The PDK used here is ASAP7 with modified .lib files: the timing, capacitance and power values were changed, while the .lef, .gds and wire RC files are unchanged. All results below are for the modified .lib, and differ from what the original PDK gives.

`src/rtl/serial_frame_rx.sv`:
```
// Symbol-serial frame deserializer: gathers SYM_W-bit symbols into {wdata, cmd, addr}
// frames and buffers completed frames in a small FIFO for the command decoder.
module serial_frame_rx #(
  parameter int SYM_W      = 4,
  parameter int ADDR_W     = 12,
  parameter int CMD_W      = 8,
  parameter int DATA_W     = 32,
  parameter int FIFO_DEPTH = 4,
  parameter int TIMEOUT    = 16
) (
  input  logic              clk,
  input  logic              rst_n,
  input  logic [SYM_W-1:0]  sym_in,
  input  logic              sym_valid,
  output logic              sym_ready,
  input  logic              sym_abort,
  output logic [ADDR_W-1:0] frame_addr,
  output logic [CMD_W-1:0]  frame_cmd,
  output logic [DATA_W-1:0] frame_wdata,
  output logic              frame_valid,
  input  logic              frame_ready,
  output logic              err_timeout,
  output logic [15:0]       frame_cnt,
  output logic [7:0]        drop_cnt
);

  localparam int FRAME_W = ADDR_W + CMD_W + DATA_W;
  localparam int N_SYM   = FRAME_W / SYM_W;
  localparam int CNT_W   = $clog2(N_SYM + 1);
  localparam int IDLE_W  = $clog2(TIMEOUT + 1);
  localparam int PTR_W   = (FIFO_DEPTH > 1) ? $clog2(FIFO_DEPTH) : 1;
  localparam int OCC_W   = $clog2(FIFO_DEPTH + 1);

  localparam logic [CNT_W-1:0]  SYM_LAST  = CNT_W'(N_SYM - 1);
  localparam logic [IDLE_W-1:0] IDLE_LAST = IDLE_W'(TIMEOUT - 1);
  localparam logic [PTR_W-1:0]  PTR_LAST  = PTR_W'(FIFO_DEPTH - 1);
  localparam logic [OCC_W-1:0]  OCC_FULL  = OCC_W'(FIFO_DEPTH);

  logic [CNT_W-1:0]   sym_cnt_q, sym_cnt_d;
  logic [IDLE_W-1:0]  idle_q, idle_d;
  logic [FRAME_W-1:0] asm_q, asm_d;
  logic [FRAME_W-1:0] mem_q [FIFO_DEPTH];
  logic [PTR_W-1:0]   wr_ptr_q, wr_ptr_d, rd_ptr_q, rd_ptr_d;
  logic [OCC_W-1:0]   occ_q, occ_d;
  logic               err_q, err_d;
  logic [15:0]        frame_cnt_q, frame_cnt_d;
  logic [7:0]         drop_cnt_q, drop_cnt_d;

  logic               accept, last_sym, push, pop, drop_evt;
  logic [FRAME_W-1:0] frame_next;

  // Handshakes: a symbol transfers on a rising edge where sym_valid & sym_ready & !sym_abort;
  // a frame transfers where frame_valid & frame_ready. sym_ready depends only on registered
  // occupancy, so a pop frees space for the sender one cycle later.
  assign sym_ready   = (occ_q < OCC_FULL);
  assign frame_valid = (occ_q != '0);
  assign {frame_wdata, frame_cmd, frame_addr} = mem_q[rd_ptr_q];
  assign err_timeout = err_q;
  assign frame_cnt   = frame_cnt_q;
  assign drop_cnt    = drop_cnt_q;

  always_comb begin
    accept   = sym_valid && sym_ready && !sym_abort;
    last_sym = (sym_cnt_q == SYM_LAST);
    push     = accept && last_sym;
    pop      = frame_valid && frame_ready;

    // The completing symbol is merged here so the full frame is pushed in its own cycle.
    frame_next = asm_q;
    for (int k = 0; k < N_SYM; k++) begin
      if (sym_cnt_q == CNT_W'(k)) frame_next[k*SYM_W +: SYM_W] = sym_in;
    end

    sym_cnt_d   = sym_cnt_q;
    idle_d      = idle_q;
    asm_d       = asm_q;
    err_d       = 1'b0;
    frame_cnt_d = frame_cnt_q;
    drop_cnt_d  = drop_cnt_q;
    drop_evt    = 1'b0;

    if (sym_abort) begin
      sym_cnt_d = '0;
      idle_d    = '0;
      drop_evt  = (sym_cnt_q != '0);
    end else if (accept) begin
      idle_d = '0;
      asm_d  = frame_next;
      if (last_sym) begin
        sym_cnt_d   = '0;
        frame_cnt_d = frame_cnt_q + 16'd1;
      end else begin
        sym_cnt_d = sym_cnt_q + CNT_W'(1);
      end
    end else if (sym_cnt_q != '0) begin
      // Stalled cycles (sym_ready low) count as idle too.
      if (idle_q == IDLE_LAST) begin
        sym_cnt_d = '0;
        idle_d    = '0;
        err_d     = 1'b1;
        drop_evt  = 1'b1;
      end else begin
        idle_d = idle_q + IDLE_W'(1);
      end
    end else begin
      idle_d = '0;
    end

    if (drop_evt && (drop_cnt_q != 8'hFF)) drop_cnt_d = drop_cnt_q + 8'd1;

    wr_ptr_d = wr_ptr_q;
    rd_ptr_d = rd_ptr_q;
    if (push) wr_ptr_d = (wr_ptr_q == PTR_LAST) ? '0 : wr_ptr_q + PTR_W'(1);
    if (pop)  rd_ptr_d = (rd_ptr_q == PTR_LAST) ? '0 : rd_ptr_q + PTR_W'(1);

    case ({push, pop})
      2'b10:   occ_d = occ_q + OCC_W'(1);
      2'b01:   occ_d = occ_q - OCC_W'(1);
      default: occ_d = occ_q;
    endcase
  end

  always_ff @(posedge clk or negedge rst_n) begin
    if (!rst_n) begin
      sym_cnt_q   <= '0;
      idle_q      <= '0;
      asm_q       <= '0;
      wr_ptr_q    <= '0;
      rd_ptr_q    <= '0;
      occ_q       <= '0;
      err_q       <= 1'b0;
      frame_cnt_q <= '0;
      drop_cnt_q  <= '0;
      for (int i = 0; i < FIFO_DEPTH; i++) mem_q[i] <= '0;
    end else begin
      sym_cnt_q   <= sym_cnt_d;
      idle_q      <= idle_d;
      asm_q       <= asm_d;
      wr_ptr_q    <= wr_ptr_d;
      rd_ptr_q    <= rd_ptr_d;
      occ_q       <= occ_d;
      err_q       <= err_d;
      frame_cnt_q <= frame_cnt_d;
      drop_cnt_q  <= drop_cnt_d;
      if (push) mem_q[wr_ptr_q] <= frame_next;
    end
  end

endmodule
```
`config.mk`:
```
export PLATFORM = asap7
export DESIGN_NAME = serial_frame_rx
export DESIGN_NICKNAME = d
export VERILOG_FILES = /design/src/rtl/serial_frame_rx.sv
export SDC_FILE = /design/constraint.sdc
export NUM_CORES = 1
export LEC_CHECK = 0
export BUFFER_PORTS_ARGS = -buffer_cell BUFx2_ASAP7_75t_R
export CAP_MARGIN = 20
export CORE_MARGIN = 1.2
export CORE_UTILIZATION = 65
export CORNER = WC
export CTS_BUF_LIST = BUFx2_ASAP7_75t_R
export DETAILED_ROUTE_END_ITERATION = 7
export GPL_TIMING_DRIVEN = 0
export PLACE_DENSITY = 0.86
export SETUP_SLACK_MARGIN = 40.0
export SLEW_MARGIN = 20
export SYNTH_ARGS = -nofsm -noshare
export SYNTH_HDL_FRONTEND = slang
export SYNTH_SLANG_ARGS = --single-unit
export TNS_END_PERCENT = 5
export WC_NLDM_LIB_FILES = /design/modified/asap7sc7p5t_AO_RVT_SS_nldm_211120.lib /design/modified/asap7sc7p5t_INVBUF_RVT_SS_nldm_220122.lib /design/modified/asap7sc7p5t_OA_RVT_SS_nldm_211120.lib /design/modified/asap7sc7p5t_SIMPLE_RVT_SS_nldm_211120.lib /design/modified/asap7sc7p5t_SEQ_RVT_SS_nldm_220123.lib
```
`constraint.sdc`:
```
# times in ps, capacitances in fF
create_clock -name clk -period 890 [get_ports clk]
set_input_delay 178 -clock clk [delete_from_list [all_inputs] [get_ports clk]]
set_output_delay 178 -clock clk [all_outputs]
set_load 2 [all_outputs]
```
`asap7_excerpts/config.mk`:
```
# From asap7/config.mk (excerpt)
# A value set with ?= is a default, which the design's own settings replace.
export DONT_USE_CELLS          = *x1p*_ASAP7* *xp*_ASAP7*
export DONT_USE_CELLS          += SDF* ICG*
export PLACE_DENSITY ?= 0.60
export MIN_ROUTING_LAYER       ?= M2
export MIN_CLK_ROUTING_LAYER   ?= M4
export MAX_ROUTING_LAYER       ?= M7
```
`asap7_excerpts/tech.lef`:
```
# From asap7/lef/asap7_tech_1x_201209.lef (excerpt)
LAYER M2
  TYPE ROUTING ;
  DIRECTION HORIZONTAL ;
  WIDTH 0.018 ;
  PITCH 0.045 0.036 ;
END M2
LAYER M3
  TYPE ROUTING ;
  DIRECTION VERTICAL ;
  PITCH 0.036 ;
  WIDTH 0.018 ;
END M3
LAYER M4
  TYPE ROUTING ;
  DIRECTION HORIZONTAL ;
  PITCH 0.048 ;
  WIDTH 0.024 ;
END M4
LAYER M5
  TYPE ROUTING ;
  DIRECTION VERTICAL ;
  PITCH 0.048 ;
  WIDTH 0.024 ;
END M5
LAYER M6
  TYPE ROUTING ;
  DIRECTION HORIZONTAL ;
  PITCH 0.064 ;
  WIDTH 0.032 ;
END M6
LAYER M7
  TYPE ROUTING ;
  DIRECTION VERTICAL ;
  PITCH 0.064 ;
  WIDTH 0.032 ;
  TYPE ROUTING ;
  DIRECTION VERTICAL ;
END M7
# From asap7/lef/asap7sc7p5t_28_R_1x_220121a.lef (excerpt)
SITE asap7sc7p5t
  CLASS CORE ;
  SIZE 0.054 BY 0.270 ;
END asap7sc7p5t
```
`asap7_excerpts/setRC.tcl`:
```
# From asap7/setRC.tcl (excerpt)
# Resistance in kohm and capacitance in fF, per um of wire. Final timing uses extracted values instead.
set_layer_rc -layer M2 -resistance 4.62311E-02 -capacitance 1.84542E-01
set_layer_rc -layer M3 -resistance 3.63251E-02 -capacitance 1.53955E-01
set_layer_rc -layer M4 -resistance 2.03083E-02 -capacitance 1.89434E-01
set_layer_rc -layer M5 -resistance 1.93005E-02 -capacitance 1.71593E-01
set_layer_rc -layer M6 -resistance 1.18619E-02 -capacitance 1.76146E-01
set_layer_rc -layer M7 -resistance 1.25311E-02 -capacitance 1.47030E-01
set_wire_rc -signal -resistance 3.23151E-02 -capacitance 1.73323E-01
set_wire_rc -clock -resistance 5.13971E-02 -capacitance 1.44549E-01
```
`asap7_excerpts/modified/cells.lib`:
```
/* Modified .lib (not the original ASAP7 values) */
/* An excerpt, not the whole library; the values are the modified ones that the flow read. Cells:
   for some kinds of gate, the type with the most total area after synthesis. It also covers part of
   the worst setup path after layout. Some of that path's arcs have their delay table, with only the
   index points near the path's slews and loads. The other tables are samples, cut to their first
   index points. Units and nominal conditions, the same in each file, are given once. Other cells,
   attributes and tables are omitted. */
/* /design/modified/asap7sc7p5t_AO_RVT_SS_nldm_211120.lib (modified) */
library (asap7sc7p5t_AO_RVT_SS_nldm_211120) {
  delay_model : table_lookup;
  capacitive_load_unit (1,ff);
  leakage_power_unit : "1pW";
  time_unit : "1ps";
  voltage_unit : "1V";
  nom_voltage : 0.63;
  lu_table_template (delay_template_7x7_x1) {
    variable_1 : input_net_transition;
    variable_2 : total_output_net_capacitance;
  }
  cell (AO21x1_ASAP7_75t_R) {
    area : 0.08748;
    leakage_power () {
      value : 2010.42;
    }
    pin (Y) {
      direction : output;
      function : "(A1 * A2) + (B)";
      timing () {
        related_pin : "A2";
        timing_sense : positive_unate;
        timing_type : combinational;
        cell_fall (delay_template_7x7_x1) {
          index_1 ("10, 20, 40");
          index_2 ("0.72, 1.44");
          values ( \
            "32.1985, 37.151", \
            "35.3175, 40.2584", \
            "41.5284, 46.4038" \
          );
        }
      }
    }
    pin (A1) {
      direction : input;
      capacitance : 0.488781;
    }
    pin (A2) {
      direction : input;
      capacitance : 0.501839;
    }
    pin (B) {
      direction : input;
      capacitance : 0.502684;
    }
  }
}
/* /design/modified/asap7sc7p5t_INVBUF_RVT_SS_nldm_220122.lib (modified) */
library (asap7sc7p5t_INVBUF_RVT_SS_nldm_211120) {
  lu_table_template (delay_template_7x7_x1) {
    variable_1 : input_net_transition;
    variable_2 : total_output_net_capacitance;
  }
  cell (BUFx2_ASAP7_75t_R) {
    area : 0.0729;
    leakage_power () {
      value : 2093.35;
    }
    pin (Y) {
      direction : output;
      function : "A";
    }
    pin (A) {
      direction : input;
      capacitance : 0.450785;
    }
  }
  cell (BUFx3_ASAP7_75t_R) {
    area : 0.08748;
    pin (Y) {
      direction : output;
      function : "A";
      timing () {
        related_pin : "A";
        timing_sense : positive_unate;
        timing_type : combinational;
        cell_rise (delay_template_7x7_x1) {
          index_1 ("20, 40, 80");
          index_2 ("1.44, 2.88, 5.76, 11.52");
          values ( \
            "31.2146, 35.5087, 43.2077, 57.7536", \
            "38.9259, 43.2694, 50.9338, 65.4694", \
            "50.083, 54.6057, 62.4726, 77.1192" \
          );
        }
      }
    }
    pin (A) {
      direction : input;
      capacitance : 0.523059;
    }
  }
  cell (INVx1_ASAP7_75t_R) {
    area : 0.04374;
    leakage_power () {
      value : 784.945;
    }
    pin (Y) {
      direction : output;
      function : "!A";
      timing () {
        related_pin : "A";
        timing_sense : negative_unate;
        timing_type : combinational;
        cell_rise (delay_template_7x7_x1) {
          index_1 ("5, 10, 20");
          index_2 ("0.72, 1.44");
          values ( \
            "9.04179, 13.3072", \
            "10.652, 14.9468", \
            "13.8411, 18.2262" \
          );
        }
      }
    }
    pin (A) {
      direction : input;
      capacitance : 0.486163;
    }
  }
}
/* /design/modified/asap7sc7p5t_OA_RVT_SS_nldm_211120.lib (modified) */
library (asap7sc7p5t_OA_RVT_SS_nldm_211120) {
  lu_table_template (delay_template_7x7_x1) {
    variable_1 : input_net_transition;
    variable_2 : total_output_net_capacitance;
  }
  power_lut_template (power_template_7x7_x1) {
    variable_1 : input_transition_time;
    variable_2 : total_output_net_capacitance;
  }
  cell (OA21x2_ASAP7_75t_R) {
    area : 0.10206;
    leakage_power () {
      value : 3044.73;
    }
    pin (Y) {
      direction : output;
      function : "(A1 * B) + (A2 * B)";
      timing () {
        related_pin : "A1";
        timing_sense : positive_unate;
        timing_type : combinational;
        cell_rise (delay_template_7x7_x1) {
          index_1 ("5, 10");
          index_2 ("1.44, 2.88");
          values ( \
            "27.4795, 32.7595", \
            "28.8728, 34.1601" \
          );
        }
      }
      internal_power () {
        related_pin : "B";
        when : "(!A1 * A2)";
        rise_power (power_template_7x7_x1) {
          index_1 ("5, 10");
          index_2 ("1.44, 2.88");
          values ( \
            "0.174821, 0.1825", \
            "0.172375, 0.179784" \
          );
        }
      }
    }
    pin (A1) {
      direction : input;
      capacitance : 0.507875;
    }
    pin (A2) {
      direction : input;
      capacitance : 0.537495;
    }
    pin (B) {
      direction : input;
      capacitance : 0.526292;
    }
  }
}
/* /design/modified/asap7sc7p5t_SIMPLE_RVT_SS_nldm_211120.lib (modified) */
library (asap7sc7p5t_SIMPLE_RVT_SS_nldm_211120) {
  lu_table_template (delay_template_7x7_x1) {
    variable_1 : input_net_transition;
    variable_2 : total_output_net_capacitance;
  }
  power_lut_template (power_template_7x7_x1) {
    variable_1 : input_transition_time;
    variable_2 : total_output_net_capacitance;
  }
  cell (AND2x2_ASAP7_75t_R) {
    area : 0.08748;
    leakage_power () {
      value : 3432.86;
    }
    pin (Y) {
      direction : output;
      function : "(A * B)";
      timing () {
        related_pin : "A";
        timing_sense : positive_unate;
        timing_type : combinational;
        cell_rise (delay_template_7x7_x1) {
          index_1 ("5, 10, 20");
          index_2 ("1.44, 2.88, 5.76");
          values ( \
            "37.681, 45.2365, 58.5439", \
            "39.5799, 47.1316, 60.4484", \
            "43.0682, 50.5964, 63.909" \
          );
        }
      }
    }
    pin (A) {
      direction : input;
      capacitance : 0.331147;
    }
    pin (B) {
      direction : input;
      capacitance : 0.362887;
    }
  }
  cell (NAND2x1_ASAP7_75t_R) {
    area : 0.08748;
    leakage_power () {
      value : 1070.89;
    }
    pin (Y) {
      direction : output;
      function : "(!A) + (!B)";
      timing () {
        related_pin : "A";
        timing_sense : negative_unate;
        timing_type : combinational;
        cell_rise (delay_template_7x7_x1) {
          index_1 ("5, 10, 20");
          index_2 ("0.72, 1.44, 2.88");
          values ( \
            "22.9462, 30.2222, 44.4674", \
            "25.4667, 32.8051, 47.1095", \
            "30.8897, 38.1836, 52.4885" \
          );
        }
      }
      internal_power () {
        related_pin : "B";
        rise_power (power_template_7x7_x1) {
          index_1 ("5, 10, 20");
          index_2 ("0.72, 1.44");
          values ( \
            "0.216768, 0.223548", \
            "0.207865, 0.216355", \
            "0.200952, 0.205531" \
          );
        }
      }
    }
    pin (A) {
      direction : input;
      capacitance : 0.656678;
    }
    pin (B) {
      direction : input;
      capacitance : 0.656355;
    }
  }
  cell (NOR2x1_ASAP7_75t_R) {
    area : 0.08748;
    leakage_power () {
      value : 2137;
    }
    pin (Y) {
      direction : output;
      function : "(!A * !B)";
      timing () {
        related_pin : "A";
        timing_sense : negative_unate;
        timing_type : combinational;
        cell_fall (delay_template_7x7_x1) {
          index_1 ("40, 80, 160");
          index_2 ("0.72, 1.44");
          values ( \
            "36.1978, 43.3677", \
            "49.8509, 59.4875", \
            "69.3372, 82.6333" \
          );
        }
      }
    }
    pin (A) {
      direction : input;
      capacitance : 0.667546;
    }
    pin (B) {
      direction : input;
      capacitance : 0.678514;
    }
  }
  cell (OR2x2_ASAP7_75t_R) {
    area : 0.08748;
    leakage_power () {
      value : 2156.09;
    }
    pin (Y) {
      direction : output;
      function : "(A) + (B)";
      timing () {
        related_pin : "A";
        timing_sense : positive_unate;
        timing_type : combinational;
        cell_rise (delay_template_7x7_x1) {
          index_1 ("5, 10");
          index_2 ("1.44, 2.88, 5.76");
          values ( \
            "25.7096, 30.9391, 40.4042", \
            "27.5655, 32.7901, 42.2849" \
          );
        }
      }
    }
    pin (A) {
      direction : input;
      capacitance : 0.506146;
    }
    pin (B) {
      direction : input;
      capacitance : 0.520898;
    }
  }
  cell (TIEHIx1_ASAP7_75t_R) {
    area : 0.04374;
    leakage_power () {
      value : 1.04952;
    }
    pin (H) {
      direction : output;
      function : "1";
    }
  }
  cell (XNOR2x2_ASAP7_75t_R) {
    area : 0.16038;
    leakage_power () {
      value : 3279.96;
    }
    pin (Y) {
      direction : output;
      function : "(A * B) + (!A * !B)";
      timing () {
        related_pin : "A";
        timing_sense : positive_unate;
        timing_type : combinational;
        when : "B";
        cell_rise (delay_template_7x7_x1) {
          index_1 ("5, 10, 20");
          index_2 ("1.44, 2.88, 5.76");
          values ( \
            "32.5482, 38.5549, 48.9336", \
            "33.8989, 39.9078, 50.2875", \
            "36.5612, 42.5591, 52.942" \
          );
        }
      }
    }
    pin (A) {
      direction : input;
      capacitance : 0.676643;
    }
    pin (B) {
      direction : input;
      capacitance : 0.644093;
    }
  }
}
/* /design/modified/asap7sc7p5t_SEQ_RVT_SS_nldm_220123.lib (modified) */
library (asap7sc7p5t_SEQ_RVT_SS_nldm_220123) {
  lu_table_template (delay_template_7x7) {
    variable_1 : input_net_transition;
    variable_2 : total_output_net_capacitance;
  }
  power_lut_template (passive_power_template_7x1) {
    variable_1 : input_transition_time;
  }
  cell (DFFASRHQNx1_ASAP7_75t_R) {
    area : 0.37908;
    leakage_power () {
      value : 3163.47;
    }
    pin (QN) {
      direction : output;
      function : "IQN";
      timing () {
        related_pin : "CLK";
        timing_sense : non_unate;
        timing_type : rising_edge;
        cell_rise (delay_template_7x7) {
          index_1 ("20, 40, 80");
          index_2 ("1.44, 2.88, 5.76");
          values ( \
            "138.143, 159.038, 193.624", \
            "148.872, 169.762, 204.361", \
            "165.766, 186.66, 221.259" \
          );
        }
      }
    }
    pin (CLK) {
      direction : input;
      capacitance : 0.381904;
      internal_power () {
        when : "(!D * !RESETN * !SETN * !QN)";
        rise_power (passive_power_template_7x1) {
          index_1 ("5, 10");
          values ( \
            "0.248354, 0.246514" \
          );
        }
      }
    }
    pin (D) {
      direction : input;
      capacitance : 0.464474;
    }
    pin (RESETN) {
      direction : input;
      capacitance : 0.619542;
    }
    pin (SETN) {
      direction : input;
      capacitance : 0.903241;
    }
    ff (IQN,IQNN) {
      clear : "!SETN";
      clocked_on : "CLK";
      next_state : "!D";
      preset : "!RESETN";
    }
  }
}
```
Results with the modified .lib:
### After elaboration in Yosys (flattened, before gate mapping)

Cells that the tools add are included.

* shift operators: 0
* bitwise operators: 3
* add/sub/neg operators: 8
* equality and inequality tests: 18
* $mul: 0
* $lt $le $gt $ge: 4
* reductions and logical operators: 16
* div/mod/pow operators: 0
* mux-type cells: 36

Operator list (number)
* $bwmux 208: 1
* $mux 52: 3
* $bmux 52 s2: 1
* $demux 52 s2: 1
* $mux 4: 18
* $eq 4x4->1 const B: 5
* $mux 5: 4
* $add 16x1->16 const B: 1
* $eq 4x3->1 const B: 4
* $reduce_bool 3->1: 3
* $add 8x1->8 const B: 1
* $eq 4x2->1 const B: 2
* $ne 8x8->1 const B: 1
* $eq 2x2->1 const B: 3
* $ge 3x3->1 const B: 2
* $logic_and 1x1->1: 6
* $not 2->3: 2
* $pmux 3 s2: 1
* $add 5x1->5 const B: 1
* $eq 5x4->1 const B: 1
* $mux 1: 5
* $add 2x1->2 const B: 2
* $add 4x1->4 const B: 1
* $eq 4x1->1 const B: 1
* other kinds (13): 15

* ROM bits: 0
* input port bits: 9
* bits in latches: 0
* register bits after elaboration: 301
* bits in writable memories: 0
* output and inout bits: 79
* word-level logic and storage cells: 98
* memories kept: 0

### Depth between registers and ports, before layout

* depth after elaboration: 6
* gate-level depth with buffers: 7
* gate-level depth less buffers: 5

### Worst setup path after synthesis

Ideal clock, no wire load.

* path type: register to output
* start: register rd_ptr_q[0]
* end: output frame_addr[0]
* slack: 302.9 ps
* cell stages (with the launch flop): 6
* buffers on the path: 2
* data required time: 712.0 ps
* data arrival time: 409.1 ps
* cells stage by stage: DFFASRHQNx1 BUFx2 INVx1 BUFx2 OAI21x1 AO21x1

* longest elaborated chain between the ends: 4

Ends and longest elaborated chain
* start, declared: line 43 `logic [PTR_W-1:0] wr_ptr_q, wr_ptr_d, rd_ptr_q, rd_ptr_d;`
* start signal, assigned: line 140 `rd_ptr_q <= rd_ptr_d;`
* $not 2->3 (not written as such): line 57 `assign {frame_wdata, frame_cmd, frame_addr} = mem_q[rd_ptr_q];`
* $bmux 52 s2: line 57
* $mux 52 (not written as such) (2 in series): line 57
* end, declared: line 17 `output logic [ADDR_W-1:0] frame_addr,`

No other way between the ends. The select of a mux whose other input is x is not followed.

### Worst setup path after layout

* start: register rd_ptr_q[0]
* end: output frame_wdata[7]

* longest elaborated chain between the ends: 4

Ends and longest elaborated chain
* $not 2->3 (not written as such): line 57
* $bmux 52 s2: line 57
* $mux 52 (not written as such) (2 in series): line 57
* end, declared: line 19 `output logic [DATA_W-1:0] frame_wdata,`

No other way between the ends. The select of a mux whose other input is x is not followed.

### Use of the excerpt's cells after synthesis

Cells by type
* DFFASRHQNx1: number 301, area 114.103 um^2
* NAND2x1: number 328, area 28.693 um^2
* OA21x2: number 273, area 27.862 um^2
* AO21x1: number 83, area 7.261 um^2
* BUFx2: number 88, area 6.415 um^2
* INVx1: number 102, area 4.461 um^2
* OR2x2: number 50, area 4.374 um^2
* XNOR2x2: number 20, area 3.208 um^2
* AND2x2: number 36, area 3.149 um^2
* NOR2x1: number 19, area 1.662 um^2
* BUFx3: number 13, area 1.137 um^2
* TIEHIx1: number 1, area 0.044 um^2
* other types (17): number 211, area 23.795 um^2
* total: number 1525, area 226.165 um^2

### Worst setup path after layout, arc by arc

Loads are pin plus wire capacitance. Wire resistance can move a delay away from a plain table lookup.

* path type: register to output
* launch clock arrival: 183.2 ps

Arcs
* DFFASRHQNx1: timing arc CLK -> QN, transitions rise -> rise, input wire delay 0.0 ps, input slew 38.3 ps, load 1.70 fF, cell delay 151.7 ps, arrival at the output 334.9 ps
* BUFx3: timing arc A -> Y, transitions rise -> rise, input wire delay 0.2 ps, input slew 70.6 ps, load 2.96 fF, cell delay 52.0 ps, arrival at the output 387.1 ps
* BUFx6f: timing arc A -> Y, transitions rise -> rise, input wire delay 0.7 ps, input slew 25.9 ps, load 10.47 fF, cell delay 42.0 ps, arrival at the output 429.8 ps
* BUFx3: timing arc A -> Y, transitions rise -> rise, input wire delay 1.2 ps, input slew 37.7 ps, load 9.75 fF, cell delay 59.0 ps, arrival at the output 490.0 ps
* NOR2x1: timing arc A -> Y, transitions rise -> fall, input wire delay 0.4 ps, input slew 63.4 ps, load 0.58 fF, cell delay 42.6 ps, arrival at the output 533.0 ps
* AO21x1: timing arc B -> Y, transitions fall -> fall, input wire delay 0.0 ps, input slew 38.9 ps, load 0.61 fF, cell delay 41.7 ps, arrival at the output 574.7 ps
* AO21x1: timing arc A2 -> Y, transitions fall -> fall, input wire delay 0.1 ps, input slew 15.9 ps, load 1.19 fF, cell delay 37.2 ps, arrival at the output 612.0 ps
* BUFx2: timing arc A -> Y, transitions fall -> fall, input wire delay 0.2 ps, input slew 22.7 ps, load 2.28 fF, cell delay 42.0 ps, arrival at the output 654.2 ps

* data arrival time: 654.5 ps
* data required time: 712.0 ps
* slack: 57.5 ps

Results with the modified .lib:
==> flow_summary.json <==
{
  "timing.rr.start": "occ_q[2]",
  "cp_data_required_time_ps": 712,
  "rows": 68,
  "maxSlewViolCount": 0,
  "post_drt_via_cell_ratio": 7.44,
  "drt_iter0_markers": 385,
  "synthToLayoutAreaGrowth_pct": 14.7,
  "insertion_delay_ps": 188,
  "ys_top_cells_by_area": "DFFASRHQNx1 50%, NAND2x1 13%, OA21x2 12%",
  "fp.dieW_um": 21.1,
  "pwr_density_cell_nw_per_um2": 3510,
  "synth-seq-cells": 301,
  "drive_above_1_share_pct": 36.2,
  "core_area_um2": 341,
  "maxCapViolCount": 0,
  "grt.overflow.total": 0,
  "grt_pass1_vias": 14600,
  "die_h_um": 21.1,
  "fin_crit_sh_pct": 93.5,
  "grt_max_degree": 58,
  "remaining_drc_errors": 0,
  "ys_seq_area_share_pct": 50.5,
  "min_period_ps": 832,
  "worstPathArrival_ps": 654,
  "nNetsFinal": 1986,
  "clock.fmax_mhz": 1200,
  "start_util_pct": 66.3,
  "yosysWarnings": 1,
  "gp_congestion": 0.569,
  "peakVddDrop_mv": 1.29,
  "dr.pass1.iters": 4,
  "cts_root_buf": "BUFx2",
  "crit_path_start": "rd_ptr_q[0]",
  "htreeDepth": 2,
  "clk_pin_slew_ps": 43,
  "synth_top_area_share_pct": 50.5,
  "io_pins": 88,
  "holdCritPathClass": "in2async",
  "rsz0062_at_grt": "yes",
  "worst_slew_pin_slew_ps": 158,
  "synth_area_um2": 226,
  "power_leakage_nw": 2920,
  "clock_skew_ps": 17.9,
  "status": "completed",
  "num_vias": 16000,
  "worstPathMaxFanout": 10,
  "antenna_left": 0,
  "port-buffer-count": 87,
  "grt_usage_pct": 13.9,
  "crit_path_end_kind": "primary output",
  "grt_pass1_wl_mm": 7.83,
  "relSlewSlack_pct": 50.7,
  "dpl.hpwl_mm": 3.50,
  "routedWlPerCell_um": 2.33,
  "layout_commonest_cell": "NAND2x1",
  "start_kind": "flip-flop",
  "synth_flop_cell": "DFFASRHQNx1",
  "clk_path_buf_depth": 3,
  "synth_cell_types": 29,
  "drt-total-wl_mm": 5.01,
  "n_antenna_cell": 0,
  "hold_viol": 0,
  "yosys.area.top_type": "DFFASRHQNx1",
  "layout_common_cells": "328 x NAND2x1, 301 x DFFASRHQNx1, 301 x TIEHIx1",
  "criticalPathCategory": "reg2out",
  "setup_slack_ps": 57.5,
  "cts_made_buffers": 54,
  "cts_tree": "built",
  "setup_viol": 0,
  "async_flop_share_pct": 100,
  "syn_inst": 1525,
  "p_total_uw": 911,
  "die_area_um2": 443,
  "place_ws_ps": 160,
  "cts_sinks": 301,
  "synth.avg_cell_area_um2": 0.148
}
## cell type report
| cell class | count | area, µm² |
|---|---|---|
| repair buffers | 96 | 8.95 |
| flip-flops and latches | 301 | 114 |
| plain buffers | 105 | 8.62 |
| clock buffers | 89 | 6.49 |
| inverters | 102 | 4.49 |
| fillers | 1711 | 81.6 |
| well taps | 136 | 3.97 |
| multi-input cells | 1016 | 99.4 |
| tie cells | 301 | 13.2 |
| clock inverters | 4 | 0.248 |
## logic make-up after synthesis
kind of cell              count (synthesis)  synth area share, %
buffers and inverters                   207                 5.57
other                                     1               0.0193
and+or+nand+nor                         503                 19.8
DFF                                     301                 50.5
AOI/OAI and AO/OA                       487                 22.3
xor gates and xnor gates                 26                 1.87
## final timing paths
check | endpoint | slack, ps | cells after the start
worst min register to register | mem_q[90] | 121 | 1
worst min-delay path | mem_q[82] | 21 | 3
min in group clk | occ_q[2] | 26 | 3
max in group asynchronous | occ_q[2] | 659 | 5
worst max-delay path | frame_wdata[7] | 58 | 7
worst max register to register | mem_q[153] | 221 | 6
## layer usage
metal | wire length, µm | up-vias | GRT usage, %
M4 | 816 | 145 | 4.34
M5 | 113 | 4 | 2.31
M3 | 2520 | 1400 | 28.7
M1 | - | 5650 | -
M7 | 0 | - | 0
M2 | 1570 | 8800 | 32.6
M6 | 2 | 0 | 0
## sequential cells by signal, indices dropped and copies added (netlist names)
signal       count
occ_q            3
err_timeout      1
frame_cnt       16
sym_cnt_q        4
mem_q          208
idle_q           5
wr_ptr_q         2
drop_cnt         8
asm_q           52
rd_ptr_q         2
## stage by stage
stage | util, % | hold slack [ps] | setup TNS, ps | area [µm²] | instances
after floorplan | - | 118 | 0 | 239 | 1825
after global placement | 73.2 | 121 | -87294 | 250 | 2048
after detailed placement | 73.9 | 122 | 0 | 252 | 2054
after CTS | 75.9 | 16.2 | 0 | 259 | 2149
after global routing | 76.1 | 0.145 | 0 | 259 | 2150
final | 76.1 | 21.4 | 0 | 259 | 2150
## worst max-delay path: stages (launching register included)
cell and delay (ps):
DFFASRHQNx1 152, BUFx3 52, BUFx6f 42, BUFx3 59
NOR2x1 43, AO21x1 42, AO21x1 37, BUFx2 42
## Yosys cell counts (13+ instances only)
cell / number
BUFx2: 88
OR2x2: 50
XNOR2x2: 20
AOI21x1: 25
OAI21x1: 50
OA21x2: 273
DFFASRHQNx1: 301
INVx1: 102
NOR2x1: 19
AO21x1: 83
OA211x2: 53
AND2x2: 36
BUFx3: 13
NAND2x1: 328
OR3x1: 30
## timing repair
item / 4_1_cts / 5_1_grt
endpoints found under the hold margin: 23 / 0
resized for setup: 11 / 13
setup buffers: 0 / 1
endpoints found under the setup margin: 49 / 52
hold buffers: 2 / 0
## power by group
group	leakage [nW]	internal, mW	switching (mW)
combinational	2140	0.207	0.185
sequential	684	0.320	0.00963
clock	96.7	0.0860	0.101
No activity file was read; power rests on OpenSTA's default activity.
